Note: the PDK is modified. The flow below ran on ASAP7 with modified .lib files, in which the cells' delays, pin capacitances and power were randomly rescaled. The results are therefore not those of the original ASAP7. The other PDK files (.lef, .gds, wire RC) are unchanged.

[src/rtl/fb_pixel_writer.sv]
// fb_pixel_writer: packs the renderer's RGB444 raster stream into 8-pixel
// groups and writes each group to the DDR3 framebuffer through the MIG UI.
// Each group becomes two 64-bit data beats followed by one write command.
// render_complete tells scan-out that the whole frame has reached DDR3.
module fb_pixel_writer #(
  parameter int ADDR_WIDTH   = 19,
  parameter int FB_PIXELS    = 307200,
  parameter int BURST_PIXELS = 8
) (
  input  logic                  clk,
  input  logic                  rst,
  input  logic                  frame_start,
  input  logic                  pix_valid,
  output logic                  pix_ready,
  input  logic [11:0]           pix_data,
  output logic                  render_complete,
  output logic                  ddr3_app_en,
  output logic [2:0]            ddr3_app_cmd,
  output logic [ADDR_WIDTH-1:0] ddr3_app_addr,
  input  logic                  ddr3_app_rdy,
  output logic                  ddr3_app_wdf_wren,
  output logic [63:0]           ddr3_app_wdf_data,
  output logic                  ddr3_app_wdf_end,
  input  logic                  ddr3_app_wdf_rdy
);

  localparam int CNT_W = $clog2(BURST_PIXELS);
  localparam int GRP_W = 16 * BURST_PIXELS;
  localparam logic [CNT_W-1:0]      LAST_IDX  = CNT_W'(BURST_PIXELS - 1);
  localparam logic [ADDR_WIDTH-1:0] ADDR_STEP = ADDR_WIDTH'(BURST_PIXELS);
  localparam logic [ADDR_WIDTH-1:0] LAST_ADDR = ADDR_WIDTH'(FB_PIXELS - BURST_PIXELS);

  typedef enum logic [2:0] {
    S_IDLE,
    S_COLLECT,
    S_WR_BEAT0,
    S_WR_BEAT1,
    S_WR_CMD,
    S_DONE
  } state_t;

  state_t r_state;
  state_t w_state_next;

  // Only the 7 most recent pixels need to be kept: the 8th arrives on the
  // same cycle the first beat is loaded, straight from w_group_shift.
  logic [GRP_W-17:0]       r_group;
  logic [CNT_W-1:0]        r_count;
  logic [ADDR_WIDTH-1:0]   r_addr;
  logic                    r_restart_pend;
  logic                    r_render_complete;
  logic                    r_app_en;
  logic [ADDR_WIDTH-1:0]   r_app_addr;
  logic                    r_wdf_wren;
  logic [63:0]             r_wdf_data;
  logic                    r_wdf_end;

  logic                    w_pix_accept;
  logic                    w_cmd_accept;
  logic                    w_in_handshake;
  logic                    w_restart;
  logic [GRP_W-1:0]        w_group_shift;

  assign w_pix_accept   = (r_state == S_COLLECT) && pix_valid;
  assign w_cmd_accept   = (r_state == S_WR_CMD) && ddr3_app_rdy;
  assign w_in_handshake = (r_state == S_WR_BEAT0) || (r_state == S_WR_BEAT1) ||
                          (r_state == S_WR_CMD);
  // Pixel 0 of a group ends up in the top 16 bits, matching the MSB-first
  // unpacking in scan-out.
  assign w_group_shift  = {r_group, 4'h0, pix_data};

  // Next-state logic; w_restart marks a cycle that (re)initialises the frame.
  always_comb begin
    w_state_next = r_state;
    w_restart    = 1'b0;
    case (r_state)
      S_IDLE, S_DONE: begin
        if (frame_start) begin
          w_state_next = S_COLLECT;
          w_restart    = 1'b1;
        end
      end
      S_COLLECT: begin
        if (frame_start) begin
          w_restart = 1'b1;
        end else if (pix_valid && (r_count == LAST_IDX)) begin
          w_state_next = S_WR_BEAT0;
        end
      end
      S_WR_BEAT0: begin
        if (ddr3_app_wdf_rdy) w_state_next = S_WR_BEAT1;
      end
      S_WR_BEAT1: begin
        if (ddr3_app_wdf_rdy) w_state_next = S_WR_CMD;
      end
      S_WR_CMD: begin
        if (ddr3_app_rdy) begin
          // A frame_start seen during the handshake wins over finishing the frame.
          if (r_restart_pend) begin
            w_state_next = S_COLLECT;
            w_restart    = 1'b1;
          end else if (r_addr == LAST_ADDR) begin
            w_state_next = S_DONE;
          end else begin
            w_state_next = S_COLLECT;
          end
        end
      end
      default: w_state_next = S_IDLE;
    endcase
  end

  // State register.
  always_ff @(posedge clk) begin
    if (rst) r_state <= S_IDLE;
    else     r_state <= w_state_next;
  end

  // Pixel collection, frame address and frame-level flags.
  always_ff @(posedge clk) begin
    if (rst) begin
      r_group           <= '0;
      r_count           <= '0;
      r_addr            <= '0;
      r_restart_pend    <= 1'b0;
      r_render_complete <= 1'b0;
    end else begin
      if (w_pix_accept) r_group <= w_group_shift[GRP_W-17:0];

      // A pixel accepted together with frame_start is pixel 0 of the new frame.
      if (w_restart)         r_count <= w_pix_accept ? CNT_W'(1) : '0;
      else if (w_pix_accept) r_count <= r_count + CNT_W'(1);

      if (w_restart)         r_addr <= '0;
      else if (w_cmd_accept) r_addr <= r_addr + ADDR_STEP;

      if (w_restart)
        r_render_complete <= 1'b0;
      else if (w_cmd_accept && (w_state_next == S_DONE))
        r_render_complete <= 1'b1;

      // Defer frame_start until the MIG handshake is finished.
      if (w_restart)
        r_restart_pend <= 1'b0;
      else if (frame_start && w_in_handshake)
        r_restart_pend <= 1'b1;
    end
  end

  // Registered MIG UI outputs, loaded on entry to each handshake state.
  always_ff @(posedge clk) begin
    if (rst) begin
      r_app_en   <= 1'b0;
      r_app_addr <= '0;
      r_wdf_wren <= 1'b0;
      r_wdf_data <= '0;
      r_wdf_end  <= 1'b0;
    end else begin
      r_app_en   <= (w_state_next == S_WR_CMD);
      r_wdf_wren <= (w_state_next == S_WR_BEAT0) || (w_state_next == S_WR_BEAT1);
      r_wdf_end  <= (w_state_next == S_WR_BEAT1);

      if ((r_state == S_COLLECT) && (w_state_next == S_WR_BEAT0))
        r_wdf_data <= w_group_shift[GRP_W-1 -: 64];
      else if ((r_state == S_WR_BEAT0) && (w_state_next == S_WR_BEAT1))
        r_wdf_data <= r_group[63:0];

      if ((r_state == S_WR_BEAT1) && (w_state_next == S_WR_CMD))
        r_app_addr <= r_addr;
    end
  end

  assign pix_ready         = (r_state == S_COLLECT);
  assign render_complete   = r_render_complete;
  assign ddr3_app_en       = r_app_en;
  assign ddr3_app_cmd      = 3'b000;
  assign ddr3_app_addr     = r_app_addr;
  assign ddr3_app_wdf_wren = r_wdf_wren;
  assign ddr3_app_wdf_data = r_wdf_data;
  assign ddr3_app_wdf_end  = r_wdf_end;

endmodule

[config.mk]
export PLATFORM = asap7
export DESIGN_NAME = fb_pixel_writer
export DESIGN_NICKNAME = d
export VERILOG_FILES = /design/src/rtl/fb_pixel_writer.sv
export SDC_FILE = /design/constraint.sdc
export NUM_CORES = 1
export LEC_CHECK = 0
export ABC_AREA = 1
export BUFFER_PORTS_ARGS = -buffer_cell BUFx3_ASAP7_75t_R
export CORE_MARGIN = 0.75
export CORE_UTILIZATION = 50
export CORNER = TC
export CTS_BUF_LIST = BUFx16f_ASAP7_75t_R
export DETAILED_ROUTE_END_ITERATION = 7
export MAX_ROUTING_LAYER = M5
export PLACE_DENSITY = 0.74
export SYNTH_ARGS = -nofsm -noshare
export SYNTH_HDL_FRONTEND = slang
export SYNTH_SLANG_ARGS = --single-unit
export TC_NLDM_LIB_FILES = /design/modified/asap7sc7p5t_AO_RVT_TT_nldm_211120.lib /design/modified/asap7sc7p5t_INVBUF_RVT_TT_nldm_220122.lib /design/modified/asap7sc7p5t_OA_RVT_TT_nldm_211120.lib /design/modified/asap7sc7p5t_SIMPLE_RVT_TT_nldm_211120.lib /design/modified/asap7sc7p5t_SEQ_RVT_TT_nldm_220123.lib
[constraint.sdc]
# times in ps, capacitances in fF
create_clock -name clk -period 390 [get_ports clk]
set_input_delay 58.5 -clock clk [delete_from_list [all_inputs] [get_ports clk]]
set_output_delay 58.5 -clock clk [all_outputs]
set_load 1 [all_outputs]
[asap7_excerpts/config.mk]
# Some lines of asap7/config.mk
# The design's config.mk overrides what is set with ?=.
export DONT_USE_CELLS          = *x1p*_ASAP7* *xp*_ASAP7*
export DONT_USE_CELLS          += SDF* ICG*
export MIN_ROUTING_LAYER       ?= M2
export MIN_CLK_ROUTING_LAYER   ?= M4
export MAX_ROUTING_LAYER       ?= M7
[asap7_excerpts/tech.lef]
# Some lines of asap7/lef/asap7_tech_1x_201209.lef
LAYER M2
  TYPE ROUTING ;
  DIRECTION HORIZONTAL ;
  WIDTH 0.018 ;
  PITCH 0.045 0.036 ;
END M2
LAYER M3
  TYPE ROUTING ;
  DIRECTION VERTICAL ;
  PITCH 0.036 ;
  WIDTH 0.018 ;
END M3
LAYER M4
  TYPE ROUTING ;
  DIRECTION HORIZONTAL ;
  PITCH 0.048 ;
  WIDTH 0.024 ;
END M4
LAYER M5
  TYPE ROUTING ;
  DIRECTION VERTICAL ;
  PITCH 0.048 ;
  WIDTH 0.024 ;
END M5
LAYER M6
  TYPE ROUTING ;
  DIRECTION HORIZONTAL ;
  PITCH 0.064 ;
  WIDTH 0.032 ;
END M6
LAYER M7
  TYPE ROUTING ;
  DIRECTION VERTICAL ;
  PITCH 0.064 ;
  WIDTH 0.032 ;
  TYPE ROUTING ;
  DIRECTION VERTICAL ;
END M7
# Some lines of asap7/lef/asap7sc7p5t_28_R_1x_220121a.lef
SITE asap7sc7p5t
  CLASS CORE ;
  SIZE 0.054 BY 0.270 ;
END asap7sc7p5t
[asap7_excerpts/setRC.tcl]
# Some lines of asap7/setRC.tcl
# kohm/um and fF/um, for estimates until the routed wires are extracted.
set_layer_rc -layer M2 -resistance 4.62311E-02 -capacitance 1.84542E-01
set_layer_rc -layer M3 -resistance 3.63251E-02 -capacitance 1.53955E-01
set_layer_rc -layer M4 -resistance 2.03083E-02 -capacitance 1.89434E-01
set_layer_rc -layer M5 -resistance 1.93005E-02 -capacitance 1.71593E-01
set_layer_rc -layer M6 -resistance 1.18619E-02 -capacitance 1.76146E-01
set_layer_rc -layer M7 -resistance 1.25311E-02 -capacitance 1.47030E-01
set_wire_rc -signal -resistance 3.23151E-02 -capacitance 1.73323E-01
set_wire_rc -clock -resistance 5.13971E-02 -capacitance 1.44549E-01
[asap7_excerpts/modified/cells.lib]
/* modified .lib: these are not the original PDK's values */
/* An excerpt, not the whole library; the values are the modified ones that the flow read. It holds,
   for a selection of cell families, the type with the most instances after synthesis (run 1). Some
   cells of the worst setup path after synthesis (run 1) are included. Some of that path's arcs have
   their delay table, with only the index points near the path's slews and loads. Further tables are
   examples, with their first few index points only. Units and nominal conditions, the same in each
   file, are given once. Other cells, attributes and tables are omitted. */
/* /design/modified/asap7sc7p5t_AO_RVT_TT_nldm_211120.lib (modified) */
library (asap7sc7p5t_AO_RVT_TT_nldm_211120) {
  delay_model : table_lookup;
  capacitive_load_unit (1,ff);
  leakage_power_unit : "1pW";
  time_unit : "1ps";
  voltage_unit : "1V";
  input_threshold_pct_fall : 50;
  input_threshold_pct_rise : 50;
  nom_voltage : 0.7;
  output_threshold_pct_fall : 50;
  output_threshold_pct_rise : 50;
  slew_lower_threshold_pct_fall : 10;
  slew_lower_threshold_pct_rise : 10;
  slew_upper_threshold_pct_fall : 90;
  slew_upper_threshold_pct_rise : 90;
  lu_table_template (delay_template_7x7_x1) {
    variable_1 : input_net_transition;
    variable_2 : total_output_net_capacitance;
  }
  power_lut_template (power_template_7x7_x1) {
    variable_1 : input_transition_time;
    variable_2 : total_output_net_capacitance;
  }
  cell (AO21x1_ASAP7_75t_R) {
    area : 0.08748;
    leakage_power () {
      value : 95.8531;
    }
    pin (Y) {
      direction : output;
      function : "(A1 * A2) + (B)";
      internal_power () {
        related_pin : "B";
        when : "(!A1 * !A2)";
        rise_power (power_template_7x7_x1) {
          index_1 ("5, 10, 20");
          index_2 ("0.72, 1.44, 2.88");
          values ( \
            "0.139479, 0.145074, 0.149654", \
            "0.133739, 0.139017, 0.143766", \
            "0.128114, 0.132562, 0.138555" \
          );
        }
      }
    }
    pin (A1) {
      direction : input;
      capacitance : 0.572706;
    }
    pin (A2) {
      direction : input;
      capacitance : 0.587121;
    }
    pin (B) {
      direction : input;
      capacitance : 0.587859;
    }
  }
  cell (AOI21x1_ASAP7_75t_R) {
    area : 0.11664;
    pin (Y) {
      direction : output;
      function : "(!A1 * !B) + (!A2 * !B)";
      timing () {
        related_pin : "A2";
        timing_sense : negative_unate;
        timing_type : combinational;
        cell_rise (delay_template_7x7_x1) {
          index_1 ("40, 80");
          index_2 ("1.44, 2.88, 5.76");
          values ( \
            "25.2002, 32.8498, 46.3985", \
            "32.2332, 41.8268, 57.7768" \
          );
        }
      }
    }
    pin (A1) {
      direction : input;
      capacitance : 1.1459;
    }
    pin (A2) {
      direction : input;
      capacitance : 0.992188;
    }
    pin (B) {
      direction : input;
      capacitance : 1.1684;
    }
  }
}
/* /design/modified/asap7sc7p5t_INVBUF_RVT_TT_nldm_220122.lib (modified) */
library (asap7sc7p5t_INVBUF_RVT_TT_nldm_211120) {
  lu_table_template (delay_template_7x7_x1) {
    variable_1 : input_net_transition;
    variable_2 : total_output_net_capacitance;
  }
  power_lut_template (power_template_7x7_x1) {
    variable_1 : input_transition_time;
    variable_2 : total_output_net_capacitance;
  }
  cell (BUFx2_ASAP7_75t_R) {
    area : 0.0729;
    leakage_power () {
      value : 64.1202;
    }
    pin (Y) {
      direction : output;
      function : "A";
      timing () {
        related_pin : "A";
        timing_sense : positive_unate;
        timing_type : combinational;
        cell_rise (delay_template_7x7_x1) {
          index_1 ("5, 10, 20");
          index_2 ("1.44, 2.88, 5.76");
          values ( \
            "24.6803, 29.5124, 38.2198", \
            "27.271, 32.0016, 40.8685", \
            "31.9791, 36.7416, 45.4105" \
          );
        }
      }
      internal_power () {
        related_pin : "A";
        rise_power (power_template_7x7_x1) {
          index_1 ("5, 10, 20");
          index_2 ("1.44, 2.88");
          values ( \
            "0.185959, 0.194851", \
            "0.182058, 0.190213", \
            "0.17394, 0.179146" \
          );
        }
      }
    }
    pin (A) {
      direction : input;
      capacitance : 0.550307;
    }
  }
  cell (INVx1_ASAP7_75t_R) {
    area : 0.04374;
    leakage_power () {
      value : 35.8112;
    }
    pin (Y) {
      direction : output;
      function : "!A";
      timing () {
        related_pin : "A";
        timing_sense : negative_unate;
        timing_type : combinational;
        cell_fall (delay_template_7x7_x1) {
          index_1 ("40, 80, 160");
          index_2 ("0.72, 1.44, 2.88");
          values ( \
            "17.7805, 23.8823, 32.9415", \
            "23.2591, 31.782, 44.4834", \
            "30.1748, 41.8601, 59.4498" \
          );
        }
      }
    }
    pin (A) {
      direction : input;
      capacitance : 0.502142;
    }
  }
}
/* /design/modified/asap7sc7p5t_OA_RVT_TT_nldm_211120.lib (modified) */
library (asap7sc7p5t_OA_RVT_TT_nldm_211120) {
  lu_table_template (delay_template_7x7_x1) {
    variable_1 : input_net_transition;
    variable_2 : total_output_net_capacitance;
  }
  cell (OA21x2_ASAP7_75t_R) {
    area : 0.10206;
    leakage_power () {
      value : 144.036;
    }
    pin (Y) {
      direction : output;
      function : "(A1 * B) + (A2 * B)";
      timing () {
        related_pin : "A1";
        timing_sense : positive_unate;
        timing_type : combinational;
        cell_rise (delay_template_7x7_x1) {
          index_1 ("5, 10, 20");
          index_2 ("1.44, 2.88, 5.76");
          values ( \
            "27.3454, 32.1265, 40.4249", \
            "29.3171, 34.095, 42.3831", \
            "33.6086, 38.314, 46.6167" \
          );
        }
      }
    }
    pin (A1) {
      direction : input;
      capacitance : 0.465935;
    }
    pin (A2) {
      direction : input;
      capacitance : 0.491308;
    }
    pin (B) {
      direction : input;
      capacitance : 0.481029;
    }
  }
}
/* /design/modified/asap7sc7p5t_SIMPLE_RVT_TT_nldm_211120.lib (modified) */
library (asap7sc7p5t_SIMPLE_RVT_TT_nldm_211120) {
  lu_table_template (delay_template_7x7_x1) {
    variable_1 : input_net_transition;
    variable_2 : total_output_net_capacitance;
  }
  cell (AND3x1_ASAP7_75t_R) {
    area : 0.08748;
    leakage_power () {
      value : 83.6308;
    }
    pin (Y) {
      direction : output;
      function : "(A * B * C)";
    }
    pin (A) {
      direction : input;
      capacitance : 0.654628;
    }
    pin (B) {
      direction : input;
      capacitance : 0.613847;
    }
    pin (C) {
      direction : input;
      capacitance : 0.613042;
    }
  }
  cell (AND3x2_ASAP7_75t_R) {
    area : 0.10206;
    pin (Y) {
      direction : output;
      function : "(A * B * C)";
      timing () {
        related_pin : "A";
        timing_sense : positive_unate;
        timing_type : combinational;
        cell_rise (delay_template_7x7_x1) {
          index_1 ("40, 80");
          index_2 ("1.44, 2.88, 5.76");
          values ( \
            "51.1063, 56.9682, 66.7324", \
            "62.8117, 68.8488, 78.7892" \
          );
        }
      }
    }
    pin (A) {
      direction : input;
      capacitance : 0.655408;
    }
    pin (B) {
      direction : input;
      capacitance : 0.611394;
    }
    pin (C) {
      direction : input;
      capacitance : 0.648367;
    }
  }
  cell (NAND2x1_ASAP7_75t_R) {
    area : 0.08748;
    leakage_power () {
      value : 86.6737;
    }
    pin (Y) {
      direction : output;
      function : "(!A) + (!B)";
      timing () {
        related_pin : "B";
        timing_sense : negative_unate;
        timing_type : combinational;
        cell_rise (delay_template_7x7_x1) {
          index_1 ("20, 40, 80");
          index_2 ("1.44, 2.88, 5.76");
          values ( \
            "21.1427, 28.5409, 43.0295", \
            "28.3655, 37.6566, 52.6884", \
            "38.6776, 51.2644, 70.412" \
          );
        }
      }
    }
    pin (A) {
      direction : input;
      capacitance : 1.11891;
    }
    pin (B) {
      direction : input;
      capacitance : 1.11907;
    }
  }
  cell (NOR2x1_ASAP7_75t_R) {
    area : 0.08748;
    leakage_power () {
      value : 41.0314;
    }
    pin (Y) {
      direction : output;
      function : "(!A * !B)";
      timing () {
        related_pin : "B";
        timing_sense : negative_unate;
        timing_type : combinational;
        cell_rise (delay_template_7x7_x1) {
          index_1 ("20, 40, 80");
          index_2 ("5.76, 11.52");
          values ( \
            "32.5677, 54.717", \
            "39.0528, 61.2591", \
            "51.3501, 74.7868" \
          );
        }
      }
    }
    pin (A) {
      direction : input;
      capacitance : 1.1015;
    }
    pin (B) {
      direction : input;
      capacitance : 1.1189;
    }
  }
  cell (TIELOx1_ASAP7_75t_R) {
    area : 0.04374;
    leakage_power () {
      value : 1.32447;
    }
    pin (L) {
      direction : output;
      function : "0";
    }
  }
  cell (XOR2x2_ASAP7_75t_R) {
    area : 0.16038;
    leakage_power () {
      value : 110.076;
    }
    pin (Y) {
      direction : output;
      function : "(A * !B) + (!A * B)";
      timing () {
        related_pin : "A";
        timing_sense : positive_unate;
        timing_type : combinational;
        when : "!B";
        cell_rise (delay_template_7x7_x1) {
          index_1 ("5, 10");
          index_2 ("1.44, 2.88, 5.76");
          values ( \
            "24.4132, 28.5535, 35.6494", \
            "25.6916, 29.8292, 36.9249" \
          );
        }
      }
    }
    pin (A) {
      direction : input;
      capacitance : 0.73667;
    }
    pin (B) {
      direction : input;
      capacitance : 0.777625;
    }
  }
}
/* /design/modified/asap7sc7p5t_SEQ_RVT_TT_nldm_220123.lib (modified) */
library (asap7sc7p5t_SEQ_RVT_TT_nldm_220123) {
  lu_table_template (delay_template_7x7) {
    variable_1 : input_net_transition;
    variable_2 : total_output_net_capacitance;
  }
  power_lut_template (passive_power_template_7x1) {
    variable_1 : input_transition_time;
  }
  cell (DFFHQNx1_ASAP7_75t_R) {
    area : 0.2916;
    leakage_power () {
      value : 130.95;
    }
    pin (QN) {
      direction : output;
      function : "IQN";
      timing () {
        related_pin : "CLK";
        timing_sense : non_unate;
        timing_type : rising_edge;
        cell_fall (delay_template_7x7) {
          index_1 ("5, 10");
          index_2 ("2.88, 5.76, 11.52");
          values ( \
            "87.8279, 106.343, 137.084", \
            "90.4178, 108.934, 139.667" \
          );
        }
      }
    }
    pin (CLK) {
      direction : input;
      capacitance : 0.436757;
      internal_power () {
        when : "(!D * !QN)";
        fall_power (passive_power_template_7x1) {
          index_1 ("5, 10, 20");
          values ( \
            "0.52793, 0.524773, 0.519346" \
          );
        }
      }
    }
    pin (D) {
      direction : input;
      capacitance : 0.514116;
    }
    ff (IQN,IQNN) {
      clocked_on : "CLK";
      next_state : "!D";
    }
  }
}
The following results are with the modified .lib, not the original.
Word level (Yosys, flattened, before mapping)
Cells that the tools add are included.
Cells by class
  add/sub/neg operators: 2
  $lt $le $gt $ge: 0
  bitwise logic cells: 0
  equal/unequal tests: 11
  mux-type cells: 18
  shifts and indexed selects: 0
  reduce and logical (&&, ||, !) cells: 17
  div/mod/pow operators: 0
  multipliers: 0
Operator list (number)
  two-way mux 64 bit: 2
  two-way mux 3 bit: 10
  adder 19 x 4 -> 19 bit (second input constant): 1
  equality test 19 bit (second input constant): 1
  equality test 3 bit (second input constant): 5
  case mux 3 bit (5 select lines): 1
  equality test 3 x 2 -> 1 bit (second input constant): 4
  logical AND 1 bit: 8
  two-way mux 1 bit: 4
  nonzero test 2 bit: 2
  OR reduction 2 bit: 2
  adder 3 x 1 -> 3 bit (second input constant): 1
  equality test 3 x 1 -> 1 bit (second input constant): 1
  logical NOT 3 bit: 1
  logical OR 1 bit: 3
  OR reduction 3 bit: 1
  case mux 1 bit (2 select lines): 1
Storage, ports and cells
  register bits after elaboration: 197
  RAM bits: 0
  latch bits: 0
  memory bits (read-only): 0
  memories: 0
  output and inout port bits: 91
  input bits: 18

Longest topological paths before layout
Gate-level depths: netlist (run 1).
  word-level depth: 9
  mapped depth: 10
  depth with buffers taken out: 9

Worst setup path after synthesis (run 1)
OpenSTA, ideal clock, no wires.
  kind: reg-to-reg
  start point: reg r_state[1]
  end point: reg r_count[1]
  data required time: 358.6 ps
  setup time: 31.4 ps
  stages on the path, launching flop included: 7
  buffers on the path: 0
  data arrival time: 369.0 ps
  setup slack: -10.3 ps
  path through: DFFHQNx1 -> NAND2x1 -> NOR3x2 -> AOI21x1 -> INVx1 -> NOR2x1 -> AND3x2
Between the ends
  longest elaborated chain between the ends: 4
  elaborated cells on any way between the ends: 9
RTL lines
  start: declaration: RTL line 42  | state_t r_state;
  start signal: assignment: RTL line 116  | else r_state <= w_state_next;
  equality test 3 x 1 -> 1 bit (tied with other cells): RTL line 64, 76
  OR reduction 3 bit (no line)
  case mux 1 bit (2 select lines): RTL line 76  | case (r_state)
  two-way mux 3 bit / nonzero test 2 bit (equally long branches)
  end signal: assignment: RTL line 131  | if (w_restart) r_count <= w_pix_accept ? CNT_W'(1) : '0;
  end signal: assignment: RTL line 132  | else if (w_pix_accept) r_count <= r_count + CNT_W'(1);
  end: declaration: RTL line 48  | logic [CNT_W-1:0] r_count;
Several ways; a longest one is shown, not always the timed one.
A chain may end at the register's enable or synchronous reset.

Worst setup path in the final report (run 1)
  start point: reg r_state[1]
  end point: out pix_ready
Between the ends
  longest elaborated chain between the ends: 1
RTL lines
  equality test 3 x 1 -> 1 bit: RTL line 173  | assign pix_ready = (r_state == S_COLLECT);
  end: declaration: RTL line 14  | output logic pix_ready,
No other way between the ends.

Use of the excerpt's cells after synthesis (run 1)
Instances and area
  DFFHQNx1: number 174, total area 50.738 um2
  AO21x1: number 173, total area 15.134 um2
  AOI21x1: number 131, total area 15.280 um2
  INVx1: number 99, total area 4.330 um2
  BUFx2: number 93, total area 6.780 um2
  OA21x2: number 51, total area 5.205 um2
  NAND2x1: number 44, total area 3.849 um2
  NOR2x1: number 35, total area 3.062 um2
  AND3x1: number 10, total area 0.875 um2
  XOR2x2: number 2, total area 0.321 um2
  AND3x2: number 1, total area 0.102 um2
  TIELOx1: number 1, total area 0.044 um2
  types not in the excerpt (17): number 97, total area 12.101 um2
  all cells: number 911, total area 117.821 um2

Worst setup path after synthesis (run 1), arc by arc
OpenSTA, ideal clock, no wires.
Launch
  kind: reg-to-reg
  clock arrival at the launching flip-flop: 0.0 ps
Arcs
  DFFHQNx1: pins CLK to QN, edges rise to fall, slew at the input 0.0 ps, fanout 6, load capacitance 5.27 fF, arc delay 100.6 ps
  NAND2x1: pins B to Y, edges fall to rise, slew at the input 74.5 ps, fanout 3, load capacitance 5.17 fF, arc delay 64.2 ps
  NOR3x2: pins A to Y, edges rise to fall, slew at the input 77.3 ps, fanout 10, load capacitance 11.06 fF, arc delay 48.0 ps
  AOI21x1: pins A2 to Y, edges fall to rise, slew at the input 61.5 ps, fanout 4, load capacitance 3.65 fF, arc delay 41.7 ps
  INVx1: pins A to Y, edges rise to fall, slew at the input 53.8 ps, fanout 1, load capacitance 1.12 fF, arc delay 23.5 ps
  NOR2x1: pins B to Y, edges fall to rise, slew at the input 26.2 ps, fanout 9, load capacitance 6.57 fF, arc delay 37.7 ps
  AND3x2: pins A to Y, edges rise to rise, slew at the input 60.9 ps, fanout 1, load capacitance 0.51 fF, arc delay 53.4 ps
At the end point
  data arrival time: 369.0 ps
  data required time: 358.6 ps
  setup slack: -10.3 ps

The following results are with the modified .lib, not the original.
==> results of run 1 <==
-- sequential cells by signal (all words and copies together) (netlist names) --
register and cells:
ddr3_app_addr 16, r_group 84, r_count 3, r_addr 16, ddr3_app_wdf_end 1, r_state 3, ddr3_app_en 1, ddr3_app_wdf_data 48
r_restart_pend 1, render_complete 1
-- area by class of cell --
type,count,area [sq um],share of cell area
Clock buffer,17,5.45,0.0412
Clock inverter,15,2.42,0.0183
Inverter,103,4.65,0.0352
Multi-Input combinational cell,516,53.0,0.401
Sequential cell,174,50.8,0.384
Tap cell,112,3.27,0.0247
Tie cell,22,0.962,0.00728
Timing Repair Buffer,122,11.7,0.0883
-- layer usage --
| metal | part of all wire | vias to the layer above | global-route usage |
|---|---|---|---|
| M5 | 0.032 | 0 | 0.0280 |
| M3 | 0.52 | 317 | 0.199 |
| M2 | 0.39 | 3998 | 0.210 |
| M1 | - | 3046 | - |
| M4 | 0.060 | 81 | 0.0243 |
| M7 | 0 | - | - |
| M6 | 0 | 0 | - |
-- what timing repair did --
| action | 4_1_cts | 5_1_grt |
|---|---|---|
| endpoints found under the setup margin | 1 | 0 |
| resized for setup | 2 | 0 |
| setup buffers | 1 | 0 |
-- through the flow --
step,hold slack [ps],utilization,std cells,total power [uW]
after floorplan,75.4,-,932,647
after global placement,78.3,0.536,1048,655
after detailed placement,78.9,0.536,1048,656
after CTS,1.63,0.570,1081,1210
after global routing,2.95,0.570,1081,1230
final,3.93,0.570,1081,1210
-- layout by cell type, fill, tap and decap left out, types with 4 or more instances in the layout --
cell type,instances
NAND3x1_ASAP7_75t_R,8
NOR2x2_ASAP7_75t_R,4
AND2x2_ASAP7_75t_R,7
TIELOx1_ASAP7_75t_R,22
OA21x2_ASAP7_75t_R,51
BUFx6f_ASAP7_75t_R,17
NAND2x1_ASAP7_75t_R,44
BUFx3_ASAP7_75t_R,104
INVx1_ASAP7_75t_R,98
OA211x2_ASAP7_75t_R,29
AOI21x1_ASAP7_75t_R,131
NOR2x1_ASAP7_75t_R,33
OAI21x1_ASAP7_75t_R,5
INVx4_ASAP7_75t_R,4
INVx3_ASAP7_75t_R,4
AO21x1_ASAP7_75t_R,173
INVx6_ASAP7_75t_R,5
BUFx16f_ASAP7_75t_R,17
DFFHQNx1_ASAP7_75t_R,172
AND3x1_ASAP7_75t_R,9
NOR3x1_ASAP7_75t_R,10
-- cell usage after synthesis, drive strengths merged --
master,count
AND3,11
NAND2,46
INV,103
OAI22,1
AOI21,131
AO21,173
OA21,51
BUF,117
AND4,1
NAND3,8
OA211,29
AOI211,2
NOR3,11
AND2,8
OAI21,5
NOR2,37
XOR2,2
TIELO,1
DFFHQN,174
-- power breakdown --
group	leakage [uW]	internal [uW]	switching, uW	total, uW
Clock	0.00546	338	234	572
Sequential	0.0220	512	22.2	535
Combinational	0.0558	50.1	52.7	103
Total	0.0833	901	309	1210
-- worst paths after layout --
path	start	slack [ps]	to
setup / recovery	r_state[1]	8	pix_ready
hold / removal	rst	4	r_state[2]
setup reg to reg	r_state[2]	18	ddr3_app_wdf_data[38]
hold reg to reg	r_group[89]	74	r_group[105]
-- cell families (layout without fill, tap and decap cells) --
family	Yosys count	in the layout	share of synthesized area
buffers and inverters	220	257	0.120
flip-flops	174	174	0.431
other	1	22	0.000371
AND/OR/NAND/NOR	122	122	0.106
AO/OA/AOI/OAI	392	392	0.340
XOR/XNOR	2	2	0.00272
==> results.txt, run 1 <==
- The flow ran to the end, and the final reports show no timing, DRC or antenna violations.
- M3 wirelength from detailed routing: 1120 um
- The setup path with the least slack is of type flip-flop to output port.
* Max-slew violations: 0
* Number of setup violations in the final report: 0
* # rows: 56
- Buffer depth of the longest clock path: 2
* Unrepaired setup endpoints after global routing: no
- Worst skew pair latency: 92 ps
- Derived from the worst setup path, the maximum achievable clock frequency is around 2.6 GHz.
- The count of endpoints failing hold in the final timing report is 0.
- Instance count along the most critical hold path: 2
- DIE HEIGHT: 16.9 um
- Measured in cells, the most critical reg-to-reg path has a length of 7.
* Horizontal extent of the die: 16.9 um
* Register clock-pin slew on the reported worst setup and hold paths: approximately 18 ps
* Initial DRT Pass Iterations: 4
- Number of top-level design ports: ~110
* Number of nets with antenna violations after detailed routing: 0
- Max H-tree Level: 4
- Type of the most critical hold path: input pin to flip-flop
- After detailed routing, the number of vias per cell comes to a little under 7.
* Stages on the worst setup path: 3
* Critical path arrival: between 300 and 400 ps
* Proportion of synthesized chip area in sequential cells: 0.431
- Count of hold buffers inserted by post-cts repair: 0
* Drt initial violations: 173
- For this run, the number of Yosys warnings is 1.
* Standard cell with the maximum stage delay on the critical path: DFFHQNx2_ASAP7_75t_R
- CP bufs+invs: 2
- Routed WL per cell: 2.00 um
- Leakage: ~0.083 uW
- Die Area: between 200 and 300 sq um
* Starting utilization of the core area: 0.508
* Total clock buffers created by CTS: 17
* Synth unique cells: 29
* Count of state elements after synthesis: between 150 and 200
- Post-route M2 wirelength: approximately 840 um
- The first global-routing pass estimated roughly 3500 um of wire.
- On the worst path, the slowest cell contributes a delay of approximately 110 ps.
- Top cells by area in the synthesized netlist: DFFHQNx1_ASAP7_75t_R (43%), AOI21x1_ASAP7_75t_R (13%), AO21x1_ASAP7_75t_R (13%)
* Critical path endpoint category: output port
- Grt total ovfl: 0
* Final-layout setup total negative slack: 0 ps
- CP Launch Type: flip-flop
- The filler cells instantiated in the layout total between 1000 and 1500.
- Synthesized netlist cell count: 911
- Area share of the largest cell type after synthesis: 0.431
- Data on the critical path is required at its endpoint by ~330 ps.
- Maximum vdd drop: between 5 and 6 mV
- Along the worst path, the maximum fanout reaches 6.
- CTS saw about 170 sinks.
* DPL Wire Length: around 1500 um
* Routed length on M4: between 100 and 150 um
- Min cycle time layout: roughly 380 ps
- Entering global routing, the biggest net connects approximately 110 pins.
* CTS tree: done
* RD Place Congestion: 0.585
* Worst path cell trace: AND3x2, BUFx3, BUFx3
- Cell Area, Synth: around 120 sq um
- Avg Inst Size Synth: between 0.1 and 0.15 sq um
* Slew at the pin closest to its max-slew limit: between 200 and 250 ps
- Fin Clk Skew: approximately 8.3 ps
* Via count of the first global-routing pass: 7286
* Area of the core: approximately 230 sq um
* Area Overhead vs Synth: 12.2%
* Slew margin rel.: 0.272
* Final worst-path setup slack: roughly 8 ps
- OpenSTA, run right after detailed placement, puts the worst setup slack at roughly 10 ps.
* Final routed wirelength across all metal layers: 2160 um
- The cell that appears most often on the critical path is BUFx3_ASAP7_75t_R.
* Post-layout net count: 974
* Count of antenna diodes in the layout: 0
- Finished layout cell area: around 130 sq um
- Final cycle utilization of the critical path: 0.979
- The cell family contributing the most delay on the critical path is flip-flops.
- CTS Root Buffer Type: BUFx16f_ASAP7_75t_R
- Share of layout cells above drive strength 1: 0.268
- Via Count: approximately 7400
- Buffers placed on the I/O ports in this run total 86.
- DFFHQNx1_ASAP7_75t_R takes more of the synthesized area than any other cell.
* # Max-Cap Violations: 0
- Overall routing resource usage: 0.124
- In this run the cell area measured after placement is between 100 and 150 sq um.
* DRC Markers: 0
- In this run the power density over the cells is between 9000 and 10000 nW/um^2.
No activity file was read; power rests on OpenSTA's default activity.
==> run 2, diff against run 1 <==
- CORE_UTILIZATION: 50 -> 40
- PLACE_DENSITY: 0.74 -> not set
The following results are with the modified .lib, not the original.
==> run 2 against run 1 <==
Non-clock buffer count is 13 higher; sequential share of layout area fell by 0.86 points; sequential power hardly changed; register-to-register slack got worse by 3 ps; setup slack better by 3.3 ps; first-iteration DRC count fell by 8.7%; critical path depth unchanged; hold slack hardly changed; cell area grew 2.3%; wire length up 9.8%; final cell count grew 2.5%; via count rose by 1.4%.
==> results.txt, run 2 (synthesis results as in run 1) <==
* Status: complete, no violations
- Slew margin rel.: 0.427 (+0.155)
* Number of hold-slack violations in the final timing report: 0 (unchanged)
- The via count of the first global-routing pass was 7349 (+0.86%).
- The horizontal extent of the die came to 18.7 um (+11%).
- The maximum vdd ir drop was 5.83 mV (+14%).
- The relative contribution of sequential cells to total power is 0.432 (-0.010).
- Most common library cell in the layout ignoring fill and taps: AO21x1_ASAP7_75t_R
- The total number of nets in the final design came to 987 (+1.3%).
- The worst register-to-register path ends at ddr3_app_wdf_data[19].
- The depth of the most critical reg-to-reg path is 7 (unchanged).
* Flip-flop count of the largest register after layout: 84 (unchanged)
- Final cycle utilization of the critical path: 0.971 (-0.00845)
- Number of top-level design ports: 109 (unchanged)
* Grt total ovfl: 0 (unchanged)
* Initial DRT Pass Iterations: 7 (+3)
- The aggregate negative setup slack is 0 ps (unchanged).
- Final routed wirelength across all metal layers: 2380 um (+9.8%)
- Clock group share of total power: 0.483 (+0.010)
- Number of setup violations in the final report: 0 (unchanged)
- Final standard cell count with taps included and fillers excluded: 1108 (+2.5%)
* # rows: 63 (+13%)
* Critical path endpoint category: output port
- Unrepaired setup endpoints after global routing: no
- DRC Markers: 0 (unchanged)
- Starting utilization of the core area: 0.405 (-0.103)
- Compared with the post-synthesis result, the final layout area differs by 14.8%.
- TritonCTS built the clock tree.
- Max Fclk: 2.64 GHz (+0.87%)
- Die Area: 348 sq um (+23%)
* Total internal power: 908 uW (+0.83%)
* Net switching share of the total power: 0.267 (+0.0118)
* CTS Root Buffer Type: BUFx16f_ASAP7_75t_R
- The clock skew came to 9.59 ps (+1.33 ps).
- # Max-Cap Violations: 0 (unchanged)
- Critical register-to-register path startpoint: r_state[1]
- The HPWL after detailed placement is 1650 um (+9.7%).
- The clock period minus worst slack came to 379 ps (-3.29 ps).
- The placeable core area was 291 sq um (+26%).
* Register ranked first by flip-flop count: r_group
* Leakage: 0.0852 uW (+2.3%)
- The min-delay analysis places its worst path in the category input pin to flip-flop.
- The count of input and output buffers was 86 (unchanged).
- Drt initial violations: 158 (-8.7%)
- The number of cells traversed by the worst hold path was 2 (unchanged).
- The number of nets with antenna violations after routing was 0 (unchanged).
- The global-route usage over all layers was 0.112 (-0.0119).
* Pin count of the biggest net entering global routing: 70 (-35%)
- Sink Count: 174 (unchanged)
- Total clock buffers created by CTS: 17 (unchanged)
- Commonest cells after routing, fill and taps aside: AO21x1_ASAP7_75t_R (173), DFFHQNx1_ASAP7_75t_R (172), AOI21x1_ASAP7_75t_R (131), BUFx3_ASAP7_75t_R (115), INVx1_ASAP7_75t_R (98)
- The required time of the critical path came to 332 ps (about the same).
* RD Place Congestion: 0.539 (-7.9%)
- Via Count: 7544 (+1.4%)
* DIE HEIGHT: 18.7 um (+11%)
* Count of antenna diodes in the layout: 0 (unchanged)
* Critical path arrival: 320 ps (-3 ps)
* Buffer depth of the longest clock path: 2 (unchanged)
- The number of levels the H-tree was split into came to 4 (unchanged).
- Share of layout cells above drive strength 1: 0.278 (+0.00969)
- The net switching component of the power is 331 uW (+7.2%).
- For hold timing, the worst endpoint is r_group[3].
- The critical path is of the flip-flop to output port type.
- Final Hold Slack: 3.93 ps (+0.000120 ps)
* Logic pwr share: 0.085 (about the same)
- Routed WL per cell: 2.14 um (+7.1%)
* Power density over the cells: 9160 nW/um^2 (+0.16%)
- The mean number of vias per cell was 6.81 (-1.1%).
- STA classifies the critical path startpoint as a flip-flop.
- Number of filler cells placed in the layout: 1447 (+19%)
- The slew of the pin with the lowest slew margin was 183 ps (-49.5 ps).
* Cell Count Post-Placement: 1071 (+2.2%)
- Hold wc startpoint: pix_data[3]
- The count of pins over their slew limit was 0 (unchanged).
- Worst reg2reg setup slack: 15 ps (-3 ps)
* Critical-path maximum fanout: 3 (-3)
- The source-to-sink clock delay at the later pin of the worst-skew pair was 93 ps (about the same).
* Critical Path Start: r_state[2]
* Register clock-pin slew on the reported worst setup and hold paths: 20 ps (+2 ps)
- The first-pass GRT wire length was 3780 um (+7.6%).
[run 2: changes by cell type in the layout (fill, tap and decap cells not counted), sizes merged]
cell	previous run	this run
BUF	139	152
INV	114	109
CKINVDC	4	9
[run 2: what timing repair did]
action	in CTS	in global routing
setup buffers	2	2
gates cloned	0	0
pin swaps	0	1
hold buffers	1	0
endpoints found under the setup margin	1	7
gates resized for setup	2	3
endpoints found under the hold margin	1	0
[run 2: stage by stage]
step                      area (sq um)  setup WS, ps  power (uW)  utilization
final                              135          11.4        1240        0.465
after global routing               135          1.61        1270        0.465
after CTS                          135          3.65        1240        0.463
after detailed placement           125          11.3         659        0.431
after global placement             125          13.9         659        0.431
after floorplan                    119          2.88         647            -
[run 2: critical path: stages, from the launching register on]
cell	delay, ps
DFFHQNx2_ASAP7_75t_R	105
AND3x4_ASAP7_75t_R	58
BUFx3_ASAP7_75t_R	34
BUFx3_ASAP7_75t_R	30
[run 2: per-layer routing]
metal,vias to the layer above,global-route usage,wire length [um]
M7,-,-,0
M6,0,-,0
M5,0,0.0201,61
M4,77,0.0217,140
M3,297,0.178,1200
M2,4098,0.196,974
M1,3072,-,-
[run 2: how the worst max path moves through the flow]
stage | end | slack [ps] | cells past startpoint
after floorplan | ddr3_app_wdf_data[51] | 3 | 8
after global placement | r_group[54] | 14 | 5
after detailed placement | r_group[3] | 11 | 5
after CTS | pix_ready | 4 | 3
after global routing | pix_ready | 2 | 3
final | pix_ready | 11 | 3
[run 2: layout make-up]
cell class	count	area (sq um)	share of cell area
Multi-Input combinational cell	516	53.2	0.393
Sequential cell	174	50.8	0.375
Timing Repair Buffer	135	12.9	0.0955
Clock buffer	17	5.45	0.0403
Inverter	103	4.65	0.0344
Tap cell	126	3.67	0.0272
Clock inverter	15	3.66	0.0271
Tie cell	22	0.962	0.00711
[run 2: power by group through the flow]
stage / registers, uW / clock network (uW) / logic (uW)
floorplan: 549 / 0 / 97.6
global placement: 556 / 0 / 103
detailed placement: 556 / 0 / 104
CTS: 536 / 603 / 105
global route: 537 / 623 / 110
finish: 536 / 599 / 105
==> run 3, diff against run 2 <==
- CTS_BUF_LIST: BUFx16f_ASAP7_75t_R -> not set
The following results are with the modified .lib, not the original.
==> run 3 against run 2 <==
The run now ends with negative setup slack unresolved; critical path type unchanged; core utilization is 0.62 points higher; die area stayed put; sequential share of layout area is 0.49 points lower.
==> results.txt, run 3 (synthesis results as in run 1) <==
- The number of rows created at floorplan is 63 (unchanged).
* Die Area: 348 sq um (unchanged)
* # Max-Cap Violations: 0 (unchanged)
* Total clock buffers created by CTS: 17 (unchanged)
- The worst hold margin was 3.89 ps (-0.0429 ps).
- Leaving out fill and tap cells, the most frequent cell in the layout is AO21x1_ASAP7_75t_R.
- The clock skew was 9.59 ps (+0.000130 ps).
- Worst skew pair latency: 132 ps (+39 ps)
* Data required time of the critical path: 332 ps (about the same)
- The global-route usage over all layers was 0.111 (-0.000236).
- Setup repair after global routing could not meet its margin everywhere.
- Worst-case setup slack after placement: 11.3 ps (unchanged)
- Type of the most critical hold path: input pin to flip-flop
- Number of hold-slack violations in the final timing report: 0 (unchanged)
- Register clock-pin slew on the reported worst setup and hold paths: 28 ps (+8 ps)
- The worst register-to-register path begins at r_state[2].
- The timing-limited maximum frequency came to 2.53 GHz (-4.3%).
* Commonest cells after routing, fill and taps aside: AO21x1_ASAP7_75t_R (173), DFFHQNx1_ASAP7_75t_R (172), AOI21x1_ASAP7_75t_R (131), BUFx3_ASAP7_75t_R (110), INVx1_ASAP7_75t_R (96)
- The slew of the pin with the lowest slew margin came to 184 ps (+0.425 ps).
- Final routed wirelength across all metal layers: 2450 um (+3.1%)
- The ratio of total power to cell area was 8160 nW/um^2 (-11%).
- The placeable core area came to 291 sq um (unchanged).
- DIE HEIGHT: 18.7 um (unchanged)
- The total grt overflow is 0 (unchanged).
- The initial standard-cell utilization of the core was 0.405 (unchanged).
* Via Count: 7738 (+2.6%)
- Count of antenna diodes in the layout: 0 (unchanged)
* Area Overhead vs Synth: 16.3%
- Status: finished, violations left
- The total number of nets in the final design came to 1023 (+3.6%).
- Buffer depth of the longest clock path: 2 (unchanged)
* Max-slew violations: 0 (unchanged)
- Sink Count: 174 (unchanged)
* Leakage: 0.0865 uW (+1.4%)
- The startpoint identified for the worst hold timing path is frame_start.
* Critical Path Start: r_state[1]
* DRC Markers: 0 (unchanged)
- The post-route fraction of the period consumed by the critical path was 1.01 (+0.0434).
- Horizontal extent of the die: 18.7 um (unchanged)
- The count of input and output buffers was 86 (unchanged).
* Violated checks: negative setup slack
- Pin count of the biggest net entering global routing: 70 (unchanged)
- Register ranked first by flip-flop count: r_group
* Drt initial violations: 226 (+43%)
- CP Launch Type: flip-flop
* CTS tree: done
- Number of nets with antenna violations after detailed routing: 0 (unchanged)
- The share of post-route cells with drive strength above 1 is 0.307 (+0.0295).
* Critical path endpoint category: output port
* RD Place Congestion: 0.539 (unchanged)
* Maximum vdd drop: 3.36 mV (-42%)
* Routed WL per cell: 2.14 um (-0.13%)
- The worst setup path is of the flip-flop to output port kind.
- Critical path arrival: 337 ps (+17 ps)
- The tree is rooted in a BUFx4_ASAP7_75t_R.
- Initial DRT Pass Iterations: 4 (-3)
- The normalized max-slew margin is 0.426 (-0.00133).
- The clock period minus worst slack came to 396 ps (+16.9 ps).
- The number of primary I/O pins was 109 (unchanged).
- The HPWL after detailed placement was 1650 um (unchanged).
- Number of setup violations in the final report: 1 (+1)
- Flip-flop count of the largest register after layout: 84 (unchanged)
- Fraction of the core area covered by cells at the end of the flow: 0.471 (+0.00616)
* Critical-path maximum fanout: 4 (+1)
- Post-detailed-route via-to-cell ratio: 6.76 (-0.66%)
* Wire length of the first global-routing pass: 3800 um (+0.45%)
- Final worst-path setup slack: -5.55 ps (-16.9 ps)
* Max H-tree Level: 4 (unchanged)
- Via count of the first global-routing pass: 7510 (+2.2%)
==> run 3: cell types whose count changed in the layout (fill, tap and decap cells not counted), moves of 2 or more <==
cell and change:
NAND2x2_ASAP7_75t_R +2, NAND2x1_ASAP7_75t_R -2, BUFx12f_ASAP7_75t_R +2, INVx1_ASAP7_75t_R -2, BUFx3_ASAP7_75t_R -5, BUFx2_ASAP7_75t_R +33
BUFx10_ASAP7_75t_R +16, BUFx6f_ASAP7_75t_R +5, BUFx16f_ASAP7_75t_R -17
==> run 3: worst paths after layout <==
path,end,slack (ps),cells after the start
setup / recovery,ddr3_app_wdf_wren,-6,4
hold / removal,ddr3_app_en,4,5
setup reg to reg,ddr3_app_wdf_data[50],6,9
hold reg to reg,r_group[103],73,1
==> run 3: what timing repair did <==
item,in CTS,in global routing
endpoints found under the hold margin,26,0
hold buffers,33,0
resized for setup,13,17
pin swaps,2,1
gates cloned,0,5
setup endpoints to repair,2,46
setup buffers,4,0
==> run 3: final cells by class <==
class                           count  area, sq um
Tap cell                          126         3.67
Clock inverter                     14         3.54
Clock buffer                       18         3.81
Timing Repair Buffer              170         16.1
Multi-Input combinational cell    517         53.5
Fill cell                        1469          154
Tie cell                           22        0.962
Inverter                          103         4.72
Sequential cell                   174         50.8
==> run 3: report_power, final <==
part | total, uW | switching, uW | internal [uW]
Sequential | 534 | 23.8 | 510
Combinational | 111 | 55.6 | 55.4
Clock | 473 | 228 | 246
Total | 1120 | 307 | 811
==> run 3: metrics by stage <==
stage / cells / total power, uW / TNS, ps / cell area, sq um
detailed placement: 1071 / 659 / 0 / 125
CTS: 1139 / 1120 / -7.32 / 136
global placement: 1071 / 659 / 0 / 125
finish: 1144 / 1120 / -5.55 / 137
floorplan: 932 / 647 / 0 / 119
global route: 1144 / 1150 / -42.1 / 137
==> run 3: worst max-delay path: stages (launching register included) <==
cell,delay [ps]
DFFHQNx2_ASAP7_75t_R,103
BUFx6f_ASAP7_75t_R,43
BUFx6f_ASAP7_75t_R,28
INVx3_ASAP7_75t_R,10
BUFx6f_ASAP7_75t_R,21
==> run 3: per-layer routing <==
metal / global-route usage / routed length [um] / up-vias
M2: 0.194 / 988 / 4212
M3: 0.181 / 1260 / 310
M4: 0.0209 / 146 / 71
M6: - / 0 / 0
M5: 0.0192 / 58 / 0
M7: - / 0 / -
M1: - / - / 3145
